--- src/rtl/booth_pkg.sv ---
// Shared types for the Booth multiplier scheduler.
//   state_t    : controller states (IDLE, RUN, DONE)
//   booth_op_t : radix-2 Booth operation selected by an adjacent bit pair
//   booth_decode() maps the pair {acc[1], acc[0]} to the operation.
package booth_pkg;

  typedef enum logic [1:0] {
    IDLE = 2'd0,
    RUN  = 2'd1,
    DONE = 2'd2
  } state_t;

  typedef enum logic [1:0] {
    NOP = 2'd0,
    ADD = 2'd1,
    SUB = 2'd2
  } booth_op_t;

  function automatic booth_op_t booth_decode(input logic [1:0] pair);
    case (pair)
      2'b01:   return ADD;
      2'b10:   return SUB;
      default: return NOP;
    endcase
  endfunction

endpackage

--- src/rtl/booth_step.sv ---
// One combinational radix-2 Booth iteration.
//   acc_in  [2*WIDTH+1:0] : {upper[WIDTH:0], multiplier/low bits[WIDTH-1:0], q_-1}
//   a_ext   [WIDTH:0]     : multiplicand sign-extended to WIDTH+1 bits
//   acc_out [2*WIDTH+1:0] : accumulator after add/sub and arithmetic right shift
module booth_step
  import booth_pkg::*;
#(
  parameter int unsigned WIDTH = 32
) (
  input  logic [2*WIDTH+1:0] acc_in,
  input  logic [WIDTH:0]     a_ext,
  output logic [2*WIDTH+1:0] acc_out
);

  booth_op_t        op;
  logic [WIDTH:0]   upper;

  always_comb begin
    op    = booth_decode(acc_in[1:0]);
    upper = acc_in[2*WIDTH+1:WIDTH+1];
    case (op)
      ADD:     upper = upper + a_ext;
      SUB:     upper = upper - a_ext;
      default: upper = acc_in[2*WIDTH+1:WIDTH+1];
    endcase
    // Arithmetic shift right by one: replicate the new upper sign bit.
    acc_out = {upper[WIDTH], upper, acc_in[WIDTH:1]};
  end

endmodule

--- src/rtl/booth_mul_sched.sv ---
// Two-requester signed Booth multiplier with round-robin arbitration.
//   clk, rst_n                 : clock, asynchronous active-low reset
//   reqN_valid / reqN_ready    : request handshake for requester N (0/1)
//   reqN_a, reqN_b [WIDTH]     : signed multiplicand / multiplier
//   rsp_valid / rsp_ready      : response handshake
//   rsp_id                     : requester that owns the product
//   rsp_product [2*WIDTH]      : signed product a*b
//   busy                       : high whenever not IDLE
// One multiplication takes WIDTH cycles after the accept edge.
module booth_mul_sched
  import booth_pkg::*;
#(
  parameter int unsigned WIDTH = 32
) (
  input  logic                 clk,
  input  logic                 rst_n,
  input  logic                 req0_valid,
  input  logic                 req1_valid,
  output logic                 req0_ready,
  output logic                 req1_ready,
  input  logic [WIDTH-1:0]     req0_a,
  input  logic [WIDTH-1:0]     req0_b,
  input  logic [WIDTH-1:0]     req1_a,
  input  logic [WIDTH-1:0]     req1_b,
  output logic                 rsp_valid,
  input  logic                 rsp_ready,
  output logic                 rsp_id,
  output logic [2*WIDTH-1:0]   rsp_product,
  output logic                 busy
);

  localparam int unsigned CW   = $clog2(WIDTH + 1);
  localparam int unsigned ACCW = 2 * WIDTH + 2;

  state_t               state_q, state_d;
  logic                 ptr_q;
  logic [CW-1:0]        cnt_q;
  logic [ACCW-1:0]      acc_q, acc_step;
  logic [WIDTH:0]       a_q;
  logic                 rsp_valid_q;
  logic                 rsp_id_q;
  logic [2*WIDTH-1:0]   prod_q;

  logic                 grant0, grant1;
  logic                 last_step;
  logic [WIDTH-1:0]     a_sel, b_sel;

  // Pointer gives priority on contention; a lone requester always wins.
  assign grant0    = req0_valid & (~ptr_q | ~req1_valid);
  assign grant1    = req1_valid & ( ptr_q | ~req0_valid);
  assign last_step = (cnt_q == CW'(WIDTH - 1));
  assign a_sel     = req1_ready ? req1_a : req0_a;
  assign b_sel     = req1_ready ? req1_b : req0_b;

  booth_step #(.WIDTH(WIDTH)) u_step (
    .acc_in  (acc_q),
    .a_ext   (a_q),
    .acc_out (acc_step)
  );

  always_ff @(posedge clk or negedge rst_n) begin
    if (!rst_n) state_q <= IDLE;
    else        state_q <= state_d;
  end

  always_comb begin
    state_d    = state_q;
    req0_ready = 1'b0;
    req1_ready = 1'b0;
    case (state_q)
      IDLE: begin
        // Readies are gated by rst_n so they read 0 throughout reset.
        req0_ready = rst_n & grant0;
        req1_ready = rst_n & grant1;
        if (req0_ready | req1_ready) state_d = RUN;
      end
      RUN: begin
        if (last_step) state_d = DONE;
      end
      DONE: begin
        if (rsp_valid_q & rsp_ready) state_d = IDLE;
      end
      default: state_d = IDLE;
    endcase
  end

  always_ff @(posedge clk or negedge rst_n) begin
    if (!rst_n) begin
      ptr_q       <= 1'b0;
      cnt_q       <= '0;
      acc_q       <= '0;
      a_q         <= '0;
      rsp_valid_q <= 1'b0;
      rsp_id_q    <= 1'b0;
      prod_q      <= '0;
    end else begin
      case (state_q)
        IDLE: begin
          if (req0_ready | req1_ready) begin
            acc_q    <= {{(WIDTH + 1){1'b0}}, b_sel, 1'b0};
            a_q      <= {a_sel[WIDTH-1], a_sel};
            rsp_id_q <= req1_ready;
            cnt_q    <= '0;
            ptr_q    <= req0_ready;
          end
        end
        RUN: begin
          acc_q <= acc_step;
          cnt_q <= cnt_q + CW'(1);
          if (last_step) begin
            rsp_valid_q <= 1'b1;
            prod_q      <= acc_step[2*WIDTH:1];
          end
        end
        DONE: begin
          if (rsp_ready) rsp_valid_q <= 1'b0;
        end
        default: ;
      endcase
    end
  end

  assign rsp_valid   = rsp_valid_q;
  assign rsp_id      = rsp_id_q;
  assign rsp_product = prod_q;
  assign busy        = (state_q != IDLE);

endmodule

--- config.mk ---
export PLATFORM = asap7
export DESIGN_NAME = booth_mul_sched
export DESIGN_NICKNAME = d
export VERILOG_FILES = /design/src/rtl/booth_pkg.sv /design/src/rtl/booth_step.sv /design/src/rtl/booth_mul_sched.sv
export SDC_FILE = /design/constraint.sdc
export NUM_CORES = 1
export LEC_CHECK = 0
export BUFFER_PORTS_ARGS = -buffer_cell BUFx2_ASAP7_75t_R
export CAP_MARGIN = 20
export CORE_ASPECT_RATIO = 1.1
export CORE_UTILIZATION = 25
export CORNER = BC
export DETAILED_ROUTE_END_ITERATION = 8
export RECOVER_POWER = 25
export SETUP_SLACK_MARGIN = 40.0
export SYNTH_ARGS = -nofsm -noshare
export SYNTH_HDL_FRONTEND = slang
export SYNTH_SLANG_ARGS = --single-unit
export TNS_END_PERCENT = 50
--- constraint.sdc ---
# times in ps, capacitances in fF
create_clock -name clk -period 470 [get_ports clk]
set_input_delay 23.5 -clock clk [delete_from_list [all_inputs] [get_ports clk]]
set_output_delay 23.5 -clock clk [all_outputs]
set_load 0.5 [all_outputs]
# --- After elaboration in Yosys (flattened, before gate mapping) ---
# Cells that the tools add are included.
totals:
  register_bits: 173
  word_cells: 61
classes:
  bitwise_logic: 12
  addsub: 3
  muxes: 17
  eq_ne: 12
  n_reduce_logical: 9
ops:
  columns: ["operator", "count"]
  rows:
  - ["one-hot mux 66 bit (2 select lines)", 1]
  - ["2-to-1 mux 66 bit", 1]
  - ["one-hot mux 33 bit (2 select lines)", 1]
  - ["2-to-1 mux 32 bit", 2]
  - ["adder 33 bit", 1]
  - ["subtractor 33 bit", 1]
  - ["one-hot mux 6 bit (2 select lines)", 1]
  - ["!= test 2 bit (second input constant)", 5]
  - ["adder 6 x 1 -> 6 bit (second input constant)", 1]
  - ["equality test 2 x 1 -> 1 bit (second input constant)", 3]
  - ["equality test 2 bit (second input constant)", 3]
  - ["equality test 6 x 5 -> 1 bit (second input constant)", 1]
  - ["2-to-1 mux 2 bit", 3]
  - ["2-to-1 mux 6 bit", 1]
  - ["one-hot mux 2 bit (3 select lines)", 1]
  - ["AND reduction 2 bit", 3]
  - ["AND reduction 3 bit", 2]
  - ["nonzero test 2 bit", 3]
  - ["AND 1 bit", 5]
  - ["2-to-1 mux 1 bit", 4]
  - ["OR 1 bit", 4]
  - ["one-hot mux 2 bit (2 select lines)", 1]
  - ["inverter 1 bit", 3]
  - ["zero test 2 bit", 1]
  - ["one-hot mux 1 bit (2 select lines)", 1]

# --- Longest topological paths before layout ---
# Gate-level depths: netlist (run 1).
logic_depth:
  ltp_word: 8
  mapped_depth: 20
  ltp_nobuf: 16

# --- Cells and area by module ---
# A second synthesis (run 1) with hierarchy kept.
unflattened:
  cells_unflattened: 1477
  area_unflattened_um2: 196.057
modules_own_cells:
  columns: ["mod", "area_per_inst_um2", "cells_per_inst", "instances"]
  rows:
  - ["booth_mul_sched", 129.048, 871, 1]
  - ["booth_step", 67.010, 606, 1]

# --- Worst setup path before layout (run 1) ---
# OpenSTA, ideal clock, no wires.
synth_timing:
  path_type: "flip-flop to flip-flop"
  start: "reg acc_q[1]"
  end: "reg prod_q[63] (netlist: rsp_product[63])"
  arrival_ps: 452.9
  path_stages_with_launch: 21
  path_slack_ps: 2.3
  setup_ps: 14.8
  t_required_ps: 455.2
  path_cell_list: "DFFASRHQNx1 -> BUFx3 -> INVx2 -> AND2x2 -> BUFx3 -> BUFx2 -> OA21x2 -> OR2x2 -> FAx1 -> NAND2x1 -> AOI211x1 -> AO211x2 -> OA211x2 -> OR5x1 -> AO21x1 -> OA21x2 -> OR5x1 -> BUFx3 -> NAND3x1 -> AND4x1 -> OA211x2"
synth_via:
  elab_chain_cells: 4
synth_rtl:
  columns: ["item", "line_no", "text"]
  rows:
  - ["start: declaration", "booth_mul_sched.sv:38", "logic [ACCW-1:0] acc_q, acc_step;"]
  - ["start signal: assignment", "booth_mul_sched.sv:100", "acc_q <= {{(WIDTH + 1){1'b0}}, b_sel, 1'b0};"]
  - ["start signal: assignment", "booth_mul_sched.sv:108", "acc_q <= acc_step;"]
  - ["equality test 2 bit / equality test 2 x 1 -> 1 bit (equally long branches)", "booth_pkg.sv:20", "case (pair)"]
  - ["one-hot mux 2 bit (2 select lines) *", "booth_pkg.sv:20", null]
  - ["equality test 2 bit / equality test 2 x 1 -> 1 bit (equally long branches)", "booth_step.sv:21", "case (op)"]
  - ["one-hot mux 33 bit (2 select lines) *", "booth_step.sv:21", null]
  - ["end signal: assignment", "booth_mul_sched.sv:112", "prod_q <= acc_step[2*WIDTH:1];"]
  - ["end: declaration", "booth_mul_sched.sv:42", "logic [2*WIDTH-1:0] prod_q;"]
# Mark *: on every way between the ends. The rest lies on a longest branch, timed or not.
# A chain may end at the register's enable or synchronous reset.

# --- Final worst setup path (run 1) ---
layout_timing:
  start: "reg a_q[2]"
  end: "reg acc_q[55]"
layout_via:
  elab_chain_cells: 3
layout_rtl:
  columns: ["item", "line_no", "text"]
  rows:
  - ["start: declaration", "booth_mul_sched.sv:39", "logic [WIDTH:0] a_q;"]
  - ["start signal: assignment", "booth_mul_sched.sv:101", "a_q <= {a_sel[WIDTH-1], a_sel};"]
  - ["subtractor 33 bit / adder 33 bit (equally long branches)", "booth_step.sv:23, booth_step.sv:22", null]
  - ["one-hot mux 33 bit (2 select lines) *", "booth_step.sv:21", null]
  - ["one-hot mux 66 bit (2 select lines) *", "booth_mul_sched.sv:97", "case (state_q)"]
# Marks and branches as above.

==> results.md, run 1 <==
- Io pins: 202
- I/O Buffers: 201
- CTS tree: built
- DRT Pass-1 Iters: 5
- Worst flop-to-flop path startpoint: a_q[2]
- Largest net degree at the start of global routing: 103
- Cell variety after synth: 50
- Starting DRT DRC Count: between 300 and 400
- Total gr overflow: 0
- Inserted Diodes: 0
- FILL cells: 3573
- Die ar.: 916 um^2
- Final hold viol count: 0
- H-Tree Depth: 4
- Startpoint types: register
- Max Cap Viol: 1
- M2 usage: 16.3%
- Final Core Density: 30.9%
- Sum Neg Setup Slack: 0 ps
- Core Region: a little under 800 um^2
- Reg-to-reg endpoint: acc_q[55]
- Fin. max-slew vios: 103
- Cells after Synth: between 1500 and 2000
- HP Class: primary input to register
- Synth Flop Type: DFFASRHQNx1
- Outcome: complete, but fails checks
- CP Max Fanout: 13
- Crit. End Element: register
- Clk buf depth: 2
- R2R Setup Slk: 48 ps
- Final WL: 5.41 mm
- Share of cells above drive strength 1: 42.6%
- Fmax: 2.37 GHz
- Hold Crit Depth: 5
- Site Rows: 109
- Rel. slew slack: -22.3%
- DRC viols: 0
- Crit path time final: 422 ps
- Total track usage: under 10%
- Worst EP required: 525 ps
- Register-to-Register Path Depth: 12
- Clock transition at the registers of the reported paths: 12 ps
- Asr flop ratio synth: 100%
- CP Class: register to register
- Via count: ~16000
- WL/cell: 2.38 um
- GRT M3 Usage: 14.0%
- Failing checks: capacitance limit, slew limit
- Clk Latency, worst-skew pair: about 64 ps
- Die Span Y: 31.6 um
- CTS root buf: BUFx8
- Detailed-route vias per instance: 7.06
- Worst Tran Pin Value: 391 ps
- Critical Path AT: 477 ps
- Syn avg cell area: 0.132 um^2
- Final setup fails: 0
- M4 Track Usage GR: about 2.1%
- Global route hottest layer: M2
- Final RePlAce weighted congestion: 0.616
- Seq cells post-synth: approximately 170
- Starting Density: 25.2%
- Nets@finish: 2121
- Unrepaired setup endpoints after global routing: no
- Vias in the first global route: approximately 15000
- Synth warnings: 1
- Tcrit/Tclk final: 89.8%
- Clock Skew: approximately 7.8 ps
- First-pass GRT wire length: 8.18 mm
- HPWL Detailed: a little over 4 mm
- Clock Sinks: roughly 170
- Inserted Clock Buffers: 17
- Synth-to-Final Area Change: 22.4%
- Hold EP: a_q[13]
- Die X: 29.0 um
- Seq/Total Area, Yosys: 32.6%
- Antenna viol nets, final: 0
- Post-synthesis cell area: about 200 um^2
- HP Start: req0_a[13]
==> routing by layer <==
metal / wire length (um) / up-vias
M1: - / 6084
M2: 2140 / 8952
M3: 2630 / 850
M4: 399 / 162
M5: 233 / 0
M6: 0 / 0
M7: 0 / -
==> through the flow <==
step	instances	instance area [um^2]	hold slack [ps]	worst slack (ps)
finish	2273	245	6.21	48.1
global route	2273	245	4.11	40.0
CTS	2269	244	0.0314	41.9
detailed placement	2078	224	33.2	43.3
global placement	2078	224	32.6	47.7
floorplan	1684	208	6.60	41.7
==> how the worst max path moves through the flow <==
stage              from         endpoint  slack, ps  depth (start not counted)
2_1_floorplan  acc_q[1]  rsp_product[63]         42                         20
3_3_place_gp     a_q[2]  rsp_product[63]         48                         12
3_5_place_dp     a_q[2]  rsp_product[63]         43                         12
4_1_cts        acc_q[1]  rsp_product[63]         42                         16
5_1_grt          a_q[2]  rsp_product[63]         40                         12
6_report         a_q[2]        acc_q[55]         48                         12
==> cells in the final DEF (no fill, tap or decap), types with 32 or more instances in the layout <==
master / count
OR3x1: 58
AND3x1: 42
BUFx2: 363
TIEHIx1: 172
OR2x2: 32
AND2x2: 67
AO21x1: 94
OA211x2: 93
DFFASRHQNx1: 172
OA21x2: 102
AOI21x1: 50
XNOR2x2: 54
INVx1: 157
NAND2x1: 171
==> synthesized netlist by cell type, drive strengths merged (20+ instances only) <==
cell type,count,area share (%)
DFFASRHQN,172,33
OA211,93,5.4
OA21,102,5.2
XOR2,22,1.8
NOR2,31,1.4
XNOR2,56,4.5
AND2,69,3.1
AND3,46,2.1
OR2,32,1.4
OAI21,26,1.5
OAI22,20,1.5
OR3,58,2.5
OR4,29,1.5
AOI21,50,2.9
INV,158,3.5
AND4,31,1.6
BUF,107,4.3
NAND2,171,7.5
AO21,95,4.2
==> cells by family after synthesis <==
family | after synthesis | share of synthesized area (%)
adders and majority gates | 16 | 1.09
xor gates and xnor gates | 78 | 6.28
other | 1 | 0.0219
AOI/OAI and AO/OA | 476 | 28.4
buffers and inverters | 265 | 7.72
and+or+nand+nor | 505 | 23.9
DFF | 172 | 32.6
==> layout make-up <==
type | instances | area [um^2] | area share (%)
Multi-Input combinational cell | 1075 | 119 | 48.8
Sequential cell | 172 | 65.2 | 26.7
Timing Repair Buffer | 391 | 29.3 | 12.0
Tap cell | 273 | 7.96 | 3.25
Tie cell | 172 | 7.52 | 3.08
Inverter | 158 | 6.97 | 2.85
Clock buffer | 21 | 6.08 | 2.49
Clock inverter | 11 | 2.20 | 0.900
==> worst max-delay path, stage by stage, from the launching register on <==
cell and delay [ps]:
DFFASRHQNx1 56, AND4x2 45, AND4x2 45, BUFx3 28, NOR3x1 20, OR4x1 31
AO22x1 28, OR3x1 26, OR3x1 21, OA21x2 25, XNOR2x1 21, OR3x1 26
AO32x1 25
==> flip-flops by register name, summed over array words and instances, names as in the netlist <==
| register | flops |
|---|---|
| state_q | 2 |
| rsp_id | 1 |
| acc_q | 65 |
| rsp_valid | 1 |
| ptr_q | 1 |
| a_q | 32 |
| rsp_product | 64 |
| cnt_q | 6 |
==> timing repair <==
item                                   CTS  global route
setup endpoints to repair                3             2
setup buffers                            0             3
pin swaps                                0             2
hold buffers                           159             1
resized for setup                        2             0
endpoints found under the hold margin   90             1
Power of run 1 is not shown: default switching activity piles up to over one toggle a cycle in this logic, so the estimate is an artifact.
==> run 2, diff against run 1 <==
--- a/config.mk
+++ b/config.mk
@@ -11,6 +11,7 @@
 export CORE_UTILIZATION = 25
 export CORNER = BC
 export DETAILED_ROUTE_END_ITERATION = 8
+export PLACE_DENSITY = 0.42
 export RECOVER_POWER = 25
 export SETUP_SLACK_MARGIN = 40.0
 export SYNTH_ARGS = -nofsm -noshare
==> run 2 against run 1 <==
  * The run still ends with capacitance limit, slew limit unresolved
  * Critical endpoint is now rsp_product[63]
  * Highest routed layer unchanged
  * Register-to-register slack improved by 3 ps
  * Core utilization increased by 0.059 points
  * Design area increased by 0.19%
  * Clock-buffer cell count decreased by 2
  * Setup slack improved by 3.5 ps
  * Routed wire length increased by 7.6%
  * Via count increased by 0.63%
==> results.md, run 2 (synthesized netlist as in run 1, its figures left out) <==
- Total track usage: 7.64% (was 7.11%)
- Max FFs per register: 65 (unchanged)
- Outcome: complete, but fails checks (unchanged)
- Detail Route M3 WL: 3.09 mm (was 2.63 mm)
- Largest net degree at the start of global routing: 111 (was 103)
- Clk Latency, worst-skew pair: 66 ps (was 64 ps)
- Crit path time final: 418 ps (was 422 ps)
- Detailed-route vias per instance: 7.10 (was 7.06)
- Die Span Y: 31.6 um (unchanged)
- Dpl cells: 2078 (unchanged)
- I/O Buffers: 201 (unchanged)
- M4 wire length: 332 um (was 399 um)
- Nets@finish: 2123 (was 2121)
- DP Worst Slack: 47.3 ps (was 43.3 ps)
- Most frequent cells in the layout: BUFx2 (363), DFFASRHQNx1 (172), TIEHIx1 (172), NAND2x1 (171), INVx1 (156) (was BUFx2 (363), DFFASRHQNx1 (172), TIEHIx1 (172), NAND2x1 (171), INVx1 (157))
- Io pins: 202 (unchanged)
- WL/cell: 2.56 um (was 2.38 um)
- Clock transition at the registers of the reported paths: 12 ps (about the same)
- Unrepaired setup endpoints after global routing: no (unchanged)
- Starting DRT DRC Count: 311 (was 380)
- HPWL Detailed: 4.42 mm (was 4.07 mm)
- CP Class: register to register (unchanged)
- FILL cells: 3903 (was 3573)
- Inserted Clock Buffers: 17 (unchanged)
- First-pass GRT wire length: 8.66 mm (was 8.18 mm)
- Starting Density: 25.2% (unchanged)
- Worst EP required: 517 ps (was 525 ps)
- Crit. End Element: register (unchanged)
- Worst Tran Pin Value: 411 ps (was 391 ps)
- Final WS setup: 51.6 ps (was 48.1 ps)
- Vias in the first global route: 15200 (was 14900)
- HP Class: primary input to register (unchanged)
- Register with the most flip-flops: acc_q (unchanged)
- Via count: 16100 (was 16000)
- Die ar.: 916 um^2 (unchanged)
- Clock Skew: 6.75 ps (was 7.76 ps)
- Final RePlAce weighted congestion: 0.575 (was 0.616)
- Final setup fails: 0 (unchanged)
- Final WL: 5.82 mm (was 5.41 mm)
- CP Max Fanout: 21 (was 13)
- Antenna viol nets, final: 0 (unchanged)
- CTS root buf: BUFx8 (unchanged)
- Max Cap Viol: 1 (unchanged)
- Failing checks: capacitance limit, slew limit (unchanged)
- Tcrit/Tclk final: 89.0% (was 89.8%)
- Fmax: 2.39 GHz (was 2.37 GHz)
- Rel. slew slack: -28.3% (was -22.3%)
- Synth-to-Final Area Change: 22.7% (was 22.4%)
- Critical Path AT: 466 ps (was 477 ps)
- H-Tree Depth: 4 (unchanged)
- Final cell count without fillers: 2275 (was 2273)
- Wire length on M2: 2.21 mm (was 2.14 mm)
- Clk buf depth: 2 (unchanged)
- DRC viols: 0 (unchanged)
- Fin. max-slew vios: 111 (was 103)
- Hold WS: 7.35 ps (was 6.21 ps)
- DRT Pass-1 Iters: 4 (was 5)
- Share of cells above drive strength 1: 42.8% (was 42.6%)
- Clock Sinks: 172 (unchanged)
- Die X: 29.0 um (unchanged)
- Core Region: 791 um^2 (unchanged)
- Final hold viol count: 0 (unchanged)
- Inserted Diodes: 0 (unchanged)
- CTS tree: built (unchanged)
- Startpoint types: register (unchanged)
- Site Rows: 109 (unchanged)
- Total gr overflow: 0 (unchanged)
- Most common cell after layout, fill and taps aside: BUFx2 (unchanged)
- Sum Neg Setup Slack: 0 ps (unchanged)
==> run 2: cell count changes in the layout (fill, tap and decap cells not counted), sizes merged <==
cell | before | now
CKINVDC | 5 | 7
==> run 2: timing repair <==
item / in CTS / in global routing
gates resized for setup: 0 / 3
setup buffers: 0 / 4
endpoints found under the setup margin: 0 / 2
hold buffers: 161 / 0
endpoints found under the hold margin: 84 / 0
==> run 2: per-stage QoR <==
stage	utilization (%)	instance area [um^2]
floorplan	-	208
global placement	28.4	224
detailed placement	28.4	224
CTS	30.9	245
global route	31.0	245
finish	31.0	245
==> run 2: final cells by class <==
cell class	instances	area, um^2	area share (%)
tap	273	7.96	3.25
sequential	172	65.2	26.6
multi-input combinational	1075	119	48.7
timing repair buffer	393	29.3	12.0
tie	172	7.52	3.07
clock inverter	13	2.96	1.21
inverter	158	6.98	2.85
clock buffer	19	5.72	2.33
==> run 2: worst max-delay path, cell delays in order, from the launching register on <==
cell and delay [ps]:
DFFASRHQNx1 53, AND4x2 41, BUFx6f 25, AND2x4 21, AND4x1 41, NOR3x1 19
OR4x1 41, OR4x1 34, OR4x1 29, OA221x2 31, NAND3x1 14, AND4x1 22
OA211x2 19
==> run 2: routing by layer <==
metal / part of all wire, % / GRT usage [%]
M3: 53 / 16.6
M4: 5.7 / 2.24
M6: 0 / 0
M5: 3.1 / 1.78
M2: 38 / 16.2
M7: 0 / 0
==> run 2: final timing paths <==
path / endpoint / from / slack, ps / cells past startpoint
max: rsp_product[63] / a_q[3] / 52 / 12
max reg2reg: rsp_product[63] / a_q[3] / 52 / 12
min in group asynchronous: a_q[17] / rst_n / 11 / 4
min: a_q[16] / req1_a[16] / 7 / 5
max in group asynchronous: cnt_q[3] / rst_n / 299 / 4
min reg2reg: rsp_product[51] / rsp_product[51] / 39 / 1
Power of run 2 is left out for the same reason.
==> run 3, diff against run 2 <==
--- a/config.mk
+++ b/config.mk
@@ -7,11 +7,13 @@
 export LEC_CHECK = 0
 export BUFFER_PORTS_ARGS = -buffer_cell BUFx2_ASAP7_75t_R
 export CAP_MARGIN = 20
+export CELL_PAD_IN_SITES_DETAIL_PLACEMENT = 1
+export CELL_PAD_IN_SITES_GLOBAL_PLACEMENT = 2
 export CORE_ASPECT_RATIO = 1.1
 export CORE_UTILIZATION = 25
 export CORNER = BC
 export DETAILED_ROUTE_END_ITERATION = 8
-export PLACE_DENSITY = 0.42
+export PLACE_DENSITY = 0.58
 export RECOVER_POWER = 25
 export SETUP_SLACK_MARGIN = 40.0
 export SYNTH_ARGS = -nofsm -noshare
==> run 3 against run 2 <==
  * The flow still finishes with violations (capacitance limit, slew limit)
  * Core utilization rose by 0.15 points
  * Fmax about the same
  * Cell count increased by 0.40%
  * Non-clock buffer count is 9 higher
==> results.md, run 3 (synthesized netlist as in run 1, its figures left out) <==
- Outcome: complete, but fails checks (unchanged)
- Failing checks: capacitance limit, slew limit (unchanged)
- Core Region: 791 um^2 (unchanged)
- CTS tree: built (unchanged)
- Site Rows: 109 (unchanged)
- CP Max Fanout: 14 (was 21)
- Die ar.: 916 um^2 (unchanged)
- Startpoint types: register (unchanged)
- Vias in the first global route: 15700 (was 15200)
- HP Start: rsp_ready (was req1_a[16])
- Detailed-route vias per instance: 7.07 (was 7.10)
- Antenna viol nets, final: 0 (unchanged)
- Worst EP required: 518 ps (was 517 ps)
- Clock transition at the registers of the reported paths: 13 ps (was 12 ps)
- Largest net degree at the start of global routing: 97 (was 111)
- Final WL: 6.02 mm (was 5.82 mm)
- Top sig layer: M5 (unchanged)
- Sum Neg Setup Slack: 0 ps (unchanged)
- Hold WS: 6.05 ps (was 7.35 ps)
- Via count: 16200 (was 16100)
- Most frequent cells in the layout: BUFx2 (371), DFFASRHQNx1 (172), TIEHIx1 (172), NAND2x1 (171), INVx1 (156) (was BUFx2 (363), DFFASRHQNx1 (172), TIEHIx1 (172), NAND2x1 (171), INVx1 (156))
- Most common cell after layout, fill and taps aside: BUFx2 (unchanged)
- HP Class: primary input to register (unchanged)
- Cell area after layout: 246 um^2 (was 245 um^2)
- H-Tree Depth: 4 (unchanged)
- FILL cells: 4480 (was 3903)
- Hold Crit Depth: 5 (unchanged)
- Tcrit/Tclk final: 89.1% (was 89.0%)
- Final RePlAce weighted congestion: 0.582 (was 0.575)
- Rel. slew slack: -37.8% (was -28.3%)
- Max Cap Viol: 1 (unchanged)
- Worst Tran Pin Value: 441 ps (was 411 ps)
- Fmax: 2.39 GHz (about the same)
- Inserted Clock Buffers: 17 (unchanged)
- Crit. End Element: register (unchanged)
- Synth-to-Final Area Change: 23.3% (was 22.7%)
- Inserted Diodes: 0 (unchanged)
- HPWL Detailed: 4.56 mm (was 4.42 mm)
- Crit path time final: 419 ps (was 418 ps)
- Register-to-Register Path Depth: 12 (unchanged)
- Detail Route M3 WL: 3.17 mm (was 3.09 mm)
- DRC viols: 0 (unchanged)
- Clk buf depth: 2 (unchanged)
- Clk Latency, worst-skew pair: 69 ps (was 66 ps)
- Hold EP: rsp_valid (was a_q[16])
- Die Span Y: 31.6 um (unchanged)
- DRT Pass-1 Iters: 4 (unchanged)
- WL/cell: 2.64 um (was 2.56 um)
- Reg-to-reg endpoint: rsp_product[63] (unchanged)
- Final hold viol count: 0 (unchanged)
- Clock Skew: 12.8 ps (was 6.75 ps)
- Starting DRT DRC Count: 315 (was 311)
- CP Class: register to register (unchanged)
- R2R Setup Slk: 51 ps (was 52 ps)
- Total track usage: 7.96% (was 7.64%)
- Worst flop-to-flop path startpoint: a_q[1] (was a_q[3])
- Unrepaired setup endpoints after global routing: no (unchanged)
- Max FFs per register: 65 (unchanged)
- CTS root buf: BUFx8 (unchanged)
- Wire length on M2: 2.37 mm (was 2.21 mm)
- Fin. max-slew vios: 97 (was 111)
- Dpl cells: 2082 (was 2078)
- Total gr overflow: 0 (unchanged)
- Final cell count without fillers: 2284 (was 2275)
- Io pins: 202 (unchanged)
- Die X: 29.0 um (unchanged)
- Clock Sinks: 172 (unchanged)
- Share of cells above drive strength 1: 43.0% (was 42.8%)
- Nets@finish: 2132 (was 2123)
- Register with the most flip-flops: acc_q (unchanged)
- Final setup fails: 0 (unchanged)
- Critical Path AT: 467 ps (was 466 ps)
- M4 wire length: 275 um (was 332 um)
- Starting Density: 25.2% (unchanged)
- DP Area: 225 um^2 (was 224 um^2)
- I/O Buffers: 201 (unchanged)
- First-pass GRT wire length: 8.98 mm (was 8.66 mm)
## run 3: cell types whose count changed in the layout (fill, tap and decap cells not counted), sizes merged
cell,before,now
BUF,412,419
CKINVDC,7,10
INV,164,163
## run 3: worst max-delay path, stage by stage, from the launching register on
cell	delay (ps)
DFFASRHQNx1	52
AND4x1	36
BUFx3	29
AND2x4	23
AND4x1	42
NOR3x1	20
OR4x1	42
OR4x1	35
OR4x1	29
OA221x2	31
NAND3x1	14
AND4x1	22
OA211x2	20
## run 3: per-stage QoR
stage	setup slack [ps]	utilization, %
3_5_place_dp	50.7	28.4
6_report	51.4	31.1
5_1_grt	40.1	31.1
4_1_cts	48.3	31.1
2_1_floorplan	41.7	-
3_3_place_gp	54.8	28.4
## run 3: cell type report
type,instances,area (um^2),area share [%]
multi-input combinational,1075,119,48.5
sequential,172,65.2,26.5
timing repair buffer,402,30.0,12.2
tap,273,7.96,3.23
tie,172,7.52,3.05
inverter,158,6.98,2.84
clock buffer,17,5.31,2.15
clock inverter,15,3.94,1.60
## run 3: per-layer routing
metal | vias up | track usage (%)
M4 | 171 | 1.95
M5 | 0 | 2.17
M7 | - | 0
M6 | 0 | 0
M1 | 6107 | -
M3 | 567 | 17.2
M2 | 9308 | 17.1
## run 3: repair_timing
item                                    4_1_cts  5_1_grt
setup buffers                                 0        1
resized for setup                             0        2
endpoints found under the setup margin        0        2
hold endpoints to repair                     98       10
hold buffers                                168        1
## run 3: worst max path at each step
stage                            to  startpoint  slack [ps]  depth (start not counted)
detailed placement  rsp_product[63]      a_q[7]          51                         11
global route        rsp_product[63]    acc_q[1]          40                         15
finish              rsp_product[63]      a_q[1]          51                         12
floorplan           rsp_product[63]    acc_q[1]          42                         20
CTS                 rsp_product[63]      a_q[7]          48                         11
global placement    rsp_product[63]      a_q[7]          55                         11
Power of run 3 is left out for the same reason.
